==> config.mk <==
export PLATFORM = ihp-sg13g2
export DESIGN_NAME = uart_top
export DESIGN_NICKNAME = d
export VERILOG_FILES = /design/src/rtl/uart_pkg.sv /design/src/rtl/uart_baud_gen.sv /design/src/rtl/uart_top.sv
export SDC_FILE = /design/constraint.sdc
export NUM_CORES = 1
export LEC_CHECK = 0
export ABC_CLOCK_PERIOD_IN_PS = 2110
export BUFFER_PORTS_ARGS = -buffer_cell sg13g2_buf_2
export CAP_MARGIN = 10
export CORE_AREA = 24 24 102 97
export CTS_CLUSTER_SIZE = 6
export DETAILED_ROUTE_END_ITERATION = 10
export DIE_AREA = 0 0 126 121
export PLACE_DENSITY = 0.71
export SLEW_MARGIN = 20
export SYNTH_ARGS = -nofsm -noshare
export SYNTH_HDL_FRONTEND = slang
export SYNTH_HIERARCHICAL = 1
export SYNTH_SLANG_ARGS = --single-unit
==> constraint.sdc <==
create_clock -name i_clk -period 2.11 [get_ports i_clk]
set_input_delay 0.211 -clock i_clk [delete_from_list [all_inputs] [get_ports i_clk]]
set_output_delay 0.211 -clock i_clk [all_outputs]
set_load 0.02 [all_outputs]
==> src/rtl/uart_pkg.sv <==
// Shared types and defaults for the UART transmitter.
// UART_PARITY_EN adds an even-parity bit between data and stop.
package uart_pkg;

    localparam int CLKS_PER_BIT_DEF = 434;
    localparam int DATA_BITS        = 8;

    typedef enum logic [2:0] {
        IDLE   = 3'd0,
        START  = 3'd1,
        DATA   = 3'd2,
`ifdef UART_PARITY_EN
        PARITY = 3'd3,
`endif
        STOP   = 3'd4
    } uart_state_e;

    function automatic logic even_parity(input logic [DATA_BITS-1:0] d);
        return ^d;
    endfunction

endpackage

==> src/rtl/uart_baud_gen.sv <==
// Bit-period counter: one-cycle o_tick on the last cycle of each bit.
module uart_baud_gen
    import uart_pkg::*;
#(
    parameter int CLKS_PER_BIT = CLKS_PER_BIT_DEF
) (
    input  logic i_clk,
    input  logic i_reset,
    input  logic i_clear,
    output logic o_tick
);

    localparam int CW = (CLKS_PER_BIT <= 2) ? 1 : $clog2(CLKS_PER_BIT);
    localparam logic [CW-1:0] LAST = CW'(CLKS_PER_BIT - 1);

    logic [CW-1:0] r_cnt;
    logic          w_last;

    assign w_last = (r_cnt == LAST);
    assign o_tick = w_last && !i_clear;

    always_ff @(posedge i_clk) begin
        if (!i_reset || i_clear) begin
            r_cnt <= '0;
        end else if (w_last) begin
            r_cnt <= '0;
        end else begin
            r_cnt <= r_cnt + 1'b1;
        end
    end

endmodule

==> src/rtl/uart_top.sv <==
// UART transmitter: start, 8 data bits LSB first, stop.
// Define UART_PARITY_EN to insert an even-parity bit before stop.
module uart_top
    import uart_pkg::*;
#(
    parameter int CLKS_PER_BIT = CLKS_PER_BIT_DEF
) (
    input  logic       i_clk,
    input  logic       i_reset,
    input  logic       i_start,
    input  logic [7:0] sw,
    output logic       o_txd
);

    uart_state_e r_state;
    logic [7:0]  r_shift;
    logic [2:0]  r_idx;
    logic        r_txd;
`ifdef UART_PARITY_EN
    logic        r_par;
`endif
    logic        w_tick;
    logic        w_clear;

    // Counter is held at zero in IDLE so each frame starts on a clean bit
    assign w_clear = (r_state == IDLE);
    assign o_txd   = r_txd;

    uart_baud_gen #(
        .CLKS_PER_BIT(CLKS_PER_BIT)
    ) u_baud (
        .i_clk  (i_clk),
        .i_reset(i_reset),
        .i_clear(w_clear),
        .o_tick (w_tick)
    );

    always_ff @(posedge i_clk) begin
        if (!i_reset) begin
            r_state <= IDLE;
            r_shift <= '0;
            r_idx   <= '0;
            r_txd   <= 1'b1;
`ifdef UART_PARITY_EN
            r_par   <= 1'b0;
`endif
        end else begin
            unique case (r_state)
                IDLE: begin
                    r_txd <= 1'b1;
                    if (i_start) begin
                        r_shift <= sw;
`ifdef UART_PARITY_EN
                        r_par   <= even_parity(sw);
`endif
                        r_state <= START;
                        r_txd   <= 1'b0;
                    end
                end
                START: begin
                    if (w_tick) begin
                        r_state <= DATA;
                        r_idx   <= '0;
                        r_txd   <= r_shift[0];
                        r_shift <= {1'b0, r_shift[7:1]};
                    end
                end
                DATA: begin
                    if (w_tick) begin
                        if (r_idx == 3'd7) begin
                            r_idx   <= '0;
`ifdef UART_PARITY_EN
                            r_state <= PARITY;
                            r_txd   <= r_par;
`else
                            r_state <= STOP;
                            r_txd   <= 1'b1;
`endif
                        end else begin
                            r_idx   <= r_idx + 3'd1;
                            r_txd   <= r_shift[0];
                            r_shift <= {1'b0, r_shift[7:1]};
                        end
                    end
                end
`ifdef UART_PARITY_EN
                PARITY: begin
                    if (w_tick) begin
                        r_state <= STOP;
                        r_txd   <= 1'b1;
                    end
                end
`endif
                STOP: begin
                    if (w_tick) begin
                        r_state <= IDLE;
                        r_txd   <= 1'b1;
                    end
                end
                default: begin
                    r_state <= IDLE;
                    r_txd   <= 1'b1;
                end
            endcase
        end
    end

endmodule

# --- After elaboration in Yosys (flattened, before gate mapping) ---
# Index checks and enable logic that the tools add are counted.
word_totals:
  regBits: 24
  latch_bits: 0
  mem_bits_rw: 0
  romBits: 0
  input_bits: 11
  output_inout_bits: 1
  word_cells: 50
  memories: 0
op_classes:
  n_addsub: 2
  mul: 0
  n_div: 0
  magnitude_cmp: 0
  n_eq_ne: 11
  shift: 0
  muxes: 20
  bitwise: 0
  n_reduce_logical: 12
ops:
  columns: ["operator", "count"]
  rows:
  - ["$mux 8", 4]
  - ["$pmux 8 s3", 1]
  - ["$mux 3", 7]
  - ["$pmux 3 s4", 1]
  - ["$reduce_and 5->1", 2]
  - ["$add 9x1->9 const B", 1]
  - ["$eq 9x9->1 const B", 1]
  - ["$eq 3x3->1 const B", 2]
  - ["$ne 2x1->1 const B", 3]
  - ["$ne 2x2->1 const B", 3]
  - ["$pmux 3 s2", 1]
  - ["$reduce_and 3->1", 2]
  - ["$mux 1", 5]
  - ["$pmux 1 s4", 1]
  - ["$add 3x1->3 const B", 1]
  - ["$eq 3x1->1 const B", 1]
  - ["$eq 3x2->1 const B", 1]
  - ["$logic_not 3->1", 1]
  - ["$reduce_bool 3->1", 1]
  - ["$logic_not 1->1", 2]
  - ["$reduce_bool 2->1", 1]
  - ["$reduce_or 2->1", 1]
  - ["$logic_and 1x1->1", 1]
  - ["$logic_or 1x1->1", 1]

# --- Logic depth before layout (Yosys ltp) ---
# Gate-level depths: netlist (run 1).
logic_depth:
  ltp_word: 5
  depth_mapped: 11

# --- By module ---
# The synthesis (run 1) kept the hierarchy.
by_module_without_submodules:
  columns: ["module", "instances", "cells_per_inst", "area_per_inst_um2", "seq_area_each_um2"]
  rows:
  - ["uart_top", 1, 108, 1772.3, 734.8]
  - ["uart_baud_gen", 1, 49, 870.9, 440.9]

# --- Worst setup path before layout (run 1) ---
# No wires, ideal clock.
synth_path:
  path_type: "flip-flop to flip-flop"
  startpoint: "register u_baud.r_cnt[0]"
  endpoint: "register r_shift[0]"
  t_arrival_ps: 1418
  setup_slack_ps: 554
  stages_incl_launch_ff: 10
  n_path_buf: 2
  synth_period_minus_slack_ps: 1556
  path_cell_list: "dfrbpq_1 -> nand2b_1 -> nor4_2 -> and3_1 -> inv_1 -> or4_2 -> buf_16 -> and2_1 -> buf_4 -> a221oi_1"
synth_between:
  elab_chain_len: 4
  elab_cells_between_ends: 5
synth_lines:
  columns: ["item", "line", "rtl"]
  rows:
  - ["from (decl)", "uart_baud_gen.sv:16", "logic [CW-1:0] r_cnt;"]
  - ["from (signal assigned)", "uart_baud_gen.sv:28", "r_cnt <= r_cnt + 1'b1;"]
  - ["$eq 9x9->1 (*)", "uart_baud_gen.sv:19", "assign w_last = (r_cnt == LAST);"]
  - ["$logic_and 1x1->1 (*)", "uart_baud_gen.sv:20", "assign o_tick = w_last && !i_clear;"]
  - ["net w_tick", "uart_top.sv:22", "logic w_tick;"]
  - ["$ne 2x1->1 (no source line)", null, null]
  - ["$reduce_and 5->1 (no source line) (*)", null, null]
  - ["to (signal assigned)", "uart_top.sv:52", "r_shift <= sw;"]
  - ["to (signal assigned)", "uart_top.sv:65", "r_shift <= {1'b0, r_shift[7:1]};"]
  - ["to (signal assigned)", "uart_top.sv:82", "r_shift <= {1'b0, r_shift[7:1]};"]
  - ["to (decl)", "uart_top.sv:16", "logic [7:0] r_shift;"]
# Mark *: on every way through the listed nets, which the timed path passes. The rest lies on a longest branch.
# A chain may end at the register's enable or synchronous reset.

# --- Final worst setup path (run 1) ---
layout_path:
  startpoint: "register u_baud.r_cnt[0]"
  endpoint: "register r_shift[5]"
# Same word-level chain as after synthesis.

==> flow_summary.toml, run 1 <==
[timing]
timing.final.setup_violations = 0
rsz0062_at_grt = "no"
min_period_ps = 1750
clock.fmax_mhz = 571
finalSetupTns_ps = 0
period_share_pct = 83.0
report.final.slew_viol_count = 0
hold_violation_total_from_the_final_report = 0
max_slew.worst_pin.slew_ps = 331
final_critical_path_setup_slack_ps = 358
maxSlewHeadroom_pct = 86.8
fanout_violations = 0
finClkSkew_ps = 3.58

[routing]
drt-pass1-iter-count = 4
detail_route.vias_per_cell = 5.95
first_iter_violations = 39
drc = 0
num_vias = 1155
avgRoutedWirePerCell_um = 20.4
ant_nets = 0
drt_wirelength_um = 3950

[worst_setup_path]
worst_r2r_start = "u_baud/r_cnt[0]"
path_delay_family = "simple AND/OR/NAND/NOR gates"
timing.critical_path.required_ps = 2160
worst_setup_path_start_kind = "flip-flop"
worst-setup-path-type = "reg2reg"
worst_setup_endpoint = "r_shift[5]"
reg2regPathDepth = 8
rr_endpoint = "r_shift[5]"
timing.critical_path.slowest_cell_delay_ps = 250
worstPathBufferInverterCount = 1
crit_path_cell_trace = "nand2b_1 -> nor4_2 -> and3_1 -> nand2_1 -> a21o_1 -> buf_1 -> and2_1 -> a221oi_1"
crit_start = "u_baud/r_cnt[0]"
top_fanout_value_on_the_critical_path = 8
r2r_setup_slack_ps = 360
cp_data_arrival_time_ps = 1800
endpoint_kind = "flip-flop"
cp.depth = 8
critPathSlowestCell = "sg13g2_dfrbpq_1"

[worst_hold_path]
hp-class = "in2reg"

[logic_synthesis]
yosysWarnings = 4
synth.yosys.seq_area_share_pct = 44.5
synth_compound_area_share_pct = 16.4
post_synth_inst_count = 157
ys_seq_elements = 24
post_synth.cell_area_avg_sq_um = 16.8
muxShareOfSynthArea_pct = 0
post_synth_xor_area_fraction_pct = 3.29
synthDistinctLibCells = 30
synth_comb_area_leader = "simple AND/OR/NAND/NOR gates"
synth_area_sq_um = 2640
synthSimpleGateAreaFrac_pct = 22.9

[flow_run]
maxCapViolCount = 0

[clocking]
cts_made_buffers = 5
postCtsSetupRepairBufs = 0
ctsHtreeMaxLevel = 2
number_of_gates_resized_after_cts = 0
clk_tree_root_cell = "sg13g2_buf_4"
sinks_on_clock_net = 24
clock_latency_ps = 190
tritoncts_clock_tree = "built"
post_cts_hold_buffer_count = 0
cts-root-to-sink-buffers = 2
clkSlewWorstSetupHoldPaths_ps = 40

[global_route]
antenna_found_initial = 0
grt_pass1_wl_um = 6330
grt_start_max_net_pins = 9
first_global_vias = 1113
grt_util_all_layers_pct = 3.67
residual_overflow_from_global_routing = 0

[pwr]
pwr_density_cell_nw_per_um2 = 318
p_switching_uw = 139
vdd_drop_max_mv = 2.05
power.clock.fraction_pct = 20.4
combinationalPowerShare_pct = 7.3
pwr-share-seq_pct = 72.4
design_power_total_uw = 887
netSwitchingFraction_pct = 15.7
power_leakage_uw = 0.165
cell_internal_pwr_uw = 748

[run_status]
result_of_the_run = "finished, final reports clean"

[die]
width_of_the_die_um = 126
initial_utilization_pct = 50.0
fp.dieArea_sq_um = 15200
rows = 18
tapcell.inserted = 0
design.core.area_sq_um = 5290
die_y_um = 121
ios = 12

[final_layout]
drive_above_1_share_pct = 9.79
area_delta_synth_final_pct = 5.35
antenna_diode_count = 0
final_nets = 207

[placement]
finalWeightedCongestion = 0.474
dp_hpwl_um = 3070
port_buffers = 11
worst_setup_slack_post_dpl_ps = 373
metrics by stage:
| step | cells | util (%) | area [sq um] | hold WS [ps] |
|---|---|---|---|---|
| after global routing | 194 | 52.6 | 2790 | 194 |
| after CTS | 194 | 52.6 | 2790 | 190 |
| after global placement | 189 | 51.3 | 2710 | 292 |
| final | 194 | 52.6 | 2790 | 194 |
| after floorplan | 179 | - | 2800 | 272 |
| after detailed placement | 189 | 51.3 | 2710 | 295 |
worst min-delay path by stage:
stage	from	endpoint	slack [ps]	cells past startpoint
2_1_floorplan	r_idx[2]	r_idx[2]	270	2
3_3_place_gp	r_idx[2]	r_idx[2]	290	2
3_5_place_dp	r_idx[2]	r_idx[2]	290	2
4_1_cts	sw[1]	r_shift[1]	190	3
5_1_grt	sw[2]	r_shift[2]	190	3
6_report	sw[1]	r_shift[1]	190	3
cell usage after synthesis:
cell type        instances  area share (%)
sg13g2_buf_16            4             6.9
sg13g2_nor2b_1           3             1.0
sg13g2_nor3_1            8             2.7
sg13g2_nand2_1          14             3.8
sg13g2_or3_1             5             2.4
sg13g2_tiehi             2            0.55
sg13g2_nand2b_1          2            0.69
sg13g2_xnor2_1           3             1.6
sg13g2_buf_8             1            0.89
sg13g2_nand2b_2          1            0.55
sg13g2_a21o_1            3             1.4
sg13g2_a21oi_1           4             1.4
sg13g2_o21ai_1          10             3.4
sg13g2_a22oi_1          10             4.1
sg13g2_and2_1            3             1.0
sg13g2_buf_1             1            0.27
sg13g2_nand3_1           4             1.4
sg13g2_xor2_1            3             1.6
sg13g2_nor2_1            8             2.2
sg13g2_nor4_2            1            0.82
sg13g2_or4_2             1            0.62
sg13g2_dfrbpq_1         24              44
sg13g2_or2_1             3             1.0
sg13g2_and4_1            1            0.55
sg13g2_buf_4             2             1.1
sg13g2_a221oi_1         11             6.0
sg13g2_nand4_1           4             1.6
sg13g2_inv_1            16             3.3
sg13g2_and3_1            4             1.9
sg13g2_nor4_1            1            0.41
power by group through the flow:
stage | Clock (uW) | Sequential [uW] | Combinational [uW]
global route | 209 | 642 | 72.5
CTS | 188 | 641 | 64.0
floorplan | 0 | 649 | 60.4
detailed placement | 0 | 650 | 63.6
finish | 181 | 642 | 64.4
global placement | 0 | 649 | 61.8
cells in the final DEF, fill, tap and decap left out:
cell type        instances
sg13g2_tiehi            24
sg13g2_a21oi_1           4
sg13g2_dfrbpq_1         24
sg13g2_buf_4             5
sg13g2_a22oi_1          10
sg13g2_nand3_1           4
sg13g2_and3_1            4
sg13g2_o21ai_1          10
sg13g2_or3_1             5
sg13g2_nor4_1            1
sg13g2_a21o_1            3
sg13g2_inv_1            16
sg13g2_and4_1            1
sg13g2_or4_2             1
sg13g2_buf_2            11
sg13g2_buf_1             7
sg13g2_nand4_1           4
sg13g2_nor2b_1           3
sg13g2_a221oi_1         11
sg13g2_nand2b_2          1
sg13g2_nor3_1            8
sg13g2_and2_1            3
sg13g2_or2_1             3
sg13g2_nand2b_1          2
sg13g2_xor2_1            3
sg13g2_nor4_2            1
sg13g2_nand2_1          14
sg13g2_xnor2_1           3
sg13g2_nor2_1            8
final cells by class:
cell class              count  area (sq um)
clock buffers               5          72.6
fillers                   303          2510
inverters                  16          87.1
multi-input cells         107          1120
flip-flops and latches     24          1180
tie cells                  24           174
repair buffers             18           151
state kept, by name, summed over array words and instances (netlist names):
register,cells
r_shift,8
u_baud/r_cnt,9
r_idx,3
o_txd,1
r_state,3
worst min-delay path, cell delays in order:
cell and delay (ps):
sg13g2_buf_2 60, sg13g2_nand2_1 30, sg13g2_a221oi_1 50
cells by family after synthesis:
kind of cell,after synthesis
AND/OR/NAND/NOR,63
XOR/XNOR,6
other,2
AO/OA/AOI/OAI,38
buffers and inverters,24
flip-flops,24
metal layers:
layer | wire (um) | vias to the layer above | global-route usage (%) | part of all wire (%)
Metal5 | 0 | - | 0 | 0
Metal4 | 94 | 0 | 0 | 2.4
Metal3 | 1810 | 23 | 6.12 | 46
Metal2 | 2050 | 501 | 8.89 | 52
Metal1 | - | 631 | - | -
Note: power is estimated with default switching activity, not from simulation.
==> run 2: changes to the inputs <==
Settings changed: ABC_CLOCK_PERIOD_IN_PS 2110 to 1600, PLACE_DENSITY 0.71 to 0.73.
Clock period 2.11 ns to 1.6 ns, I/O delays scaled along.
==> run 2 against run 1 <==
  * Count of clock-buffer cells in the layout stayed put
  * Clock power is 31% higher
  * Combinational power is 34% higher
  * Critical path type unchanged
  * First-iteration DRC count is 77% higher
==> flow_summary.toml, run 2 (synthesis results as in run 1) <==
[routing]
num_vias = 1227
wirelength_metal2_um = 2050
drc = 0
ant_nets = 0
drt_wirelength_um = 4020
avgRoutedWirePerCell_um = 20.3
first_iter_violations = 69
wl_metal4_um = 112
detail_route.vias_per_cell = 6.20
drt-pass1-iter-count = 4
metal3WireLength_um = 1840

[timing]
clock.fmax_mhz = 668
finClkSkew_ps = 4.08
report.final.slew_viol_count = 0
min_period_ps = 1500
period_share_pct = 93.6
timing.final.setup_violations = 0
whs_ps = 147
final_critical_path_setup_slack_ps = 102
maxSlewHeadroom_pct = 85.6
finalSetupTns_ps = 0
max_slew.worst_pin.slew_ps = 362
hold_violation_total_from_the_final_report = 0
fanout_violations = 0
rsz0062_at_grt = "no"

[worst_setup_path]
top_fanout_value_on_the_critical_path = 5
worst_setup_path_start_kind = "flip-flop"
timing.critical_path.required_ps = 1670
cp_data_arrival_time_ps = 1570
endpoint_kind = "flip-flop"
worst-setup-path-type = "reg2reg"
reg2regPathDepth = 8

[global_route]
grt_util_all_layers_pct = 3.88
gr-max-usage-layer = "Metal2"
residual_overflow_from_global_routing = 0
grt_use_metal2_pct = 9.58
grt_pass1_wl_um = 6850
first_global_vias = 1237
global_route.usage.metal4_pct = 0.0626
grt_util_metal3_pct = 6.31
grt_start_max_net_pins = 9
antenna_found_initial = 0

[worst_hold_path]
hp-class = "in2reg"
hold-path-cell-count = 3

[die]
fp.dieArea_sq_um = 15200
tapcell.inserted = 0
die_y_um = 121
design.core.area_sq_um = 5290
ios = 12
initial_utilization_pct = 50.0
width_of_the_die_um = 126
rows = 18

[run_status]
result_of_the_run = "finished, final reports clean"

[clocking]
sinks_on_clock_net = 24
cts_made_buffers = 5
postCtsSetupRepairBufs = 0
ctsHtreeMaxLevel = 2
cts-root-to-sink-buffers = 2
number_of_gates_resized_after_cts = 0
post_cts_hold_buffer_count = 0
tritoncts_clock_tree = "built"
clock_latency_ps = 190
clkSlewWorstSetupHoldPaths_ps = 40
clk_tree_root_cell = "sg13g2_buf_4"

[final_layout]
largest_register = "u_baud/r_cnt"
layout_top_registers = "u_baud/r_cnt: 9 flops, r_shift: 8 flops"
layout_common_cells = "sg13g2_tiehi, sg13g2_dfrbpq_1, sg13g2_inv_1"
largest_register_ff_count = 9
final_core_util_pct = 53.2
final_nets = 211
antenna_diode_count = 0
area_delta_synth_final_pct = 6.52
drive_above_1_share_pct = 10.1
mostFrequentLayoutCell = "sg13g2_tiehi"

[placement]
dp_hpwl_um = 3140
finalWeightedCongestion = 0.487
worst_setup_slack_post_dpl_ps = 116
port_buffers = 11

[pwr]
vdd_drop_max_mv = 9.30
design_power_total_uw = 1170
pwr_density_cell_nw_per_um2 = 415
power_leakage_uw = 0.163

[flow_run]
maxCapViolCount = 0
[run 2: cell count changes in the layout (fill, tap and decap cells not counted), sizes merged]
cell  before  now
buf       23   27
[run 2: path summary, 6_finish.rpt]
check | startpoint | to | slack, ps
hold reg to reg | r_idx[2] | r_idx[2] | 310
hold / removal | sw[0] | r_shift[0] | 150
setup reg to reg | u_baud/r_cnt[1] | r_idx[1] | 100
setup / recovery | u_baud/r_cnt[1] | r_idx[1] | 100
[run 2: power breakdown]
part,internal [uW],switching [uW]
clock,115,121
combinational,34.1,52.0
sequential,837,9.43
[run 2: area by class of cell]
type                            count  area (sq um)
Inverter                           16          87.1
Fill cell                         313          2470
Timing Repair Buffer               22           180
Multi-Input combinational cell    107          1120
Clock buffer                        5          72.6
Sequential cell                    24          1180
Tie cell                           24           174
[run 2: routing by layer]
metal,share of wire (%),vias up
Metal1,-,639
Metal2,51,554
Metal3,46,32
Metal4,2.8,2
Metal5,0.15,-
[run 2: worst max-delay path, cell delays in order, from the launching register on]
cell	delay (ps)
sg13g2_dfrbpq_1	210
sg13g2_nand2b_1	130
sg13g2_nor4_2	170
sg13g2_and3_1	180
sg13g2_buf_1	120
sg13g2_nor2b_1	230
sg13g2_nand3_1	150
sg13g2_xor2_1	130
sg13g2_nor2_1	70
[run 2: metrics by stage]
step / instance area, sq um / cells
floorplan: 2800 / 179
global placement: 2740 / 193
detailed placement: 2740 / 193
CTS: 2810 / 198
global route: 2820 / 198
finish: 2820 / 198
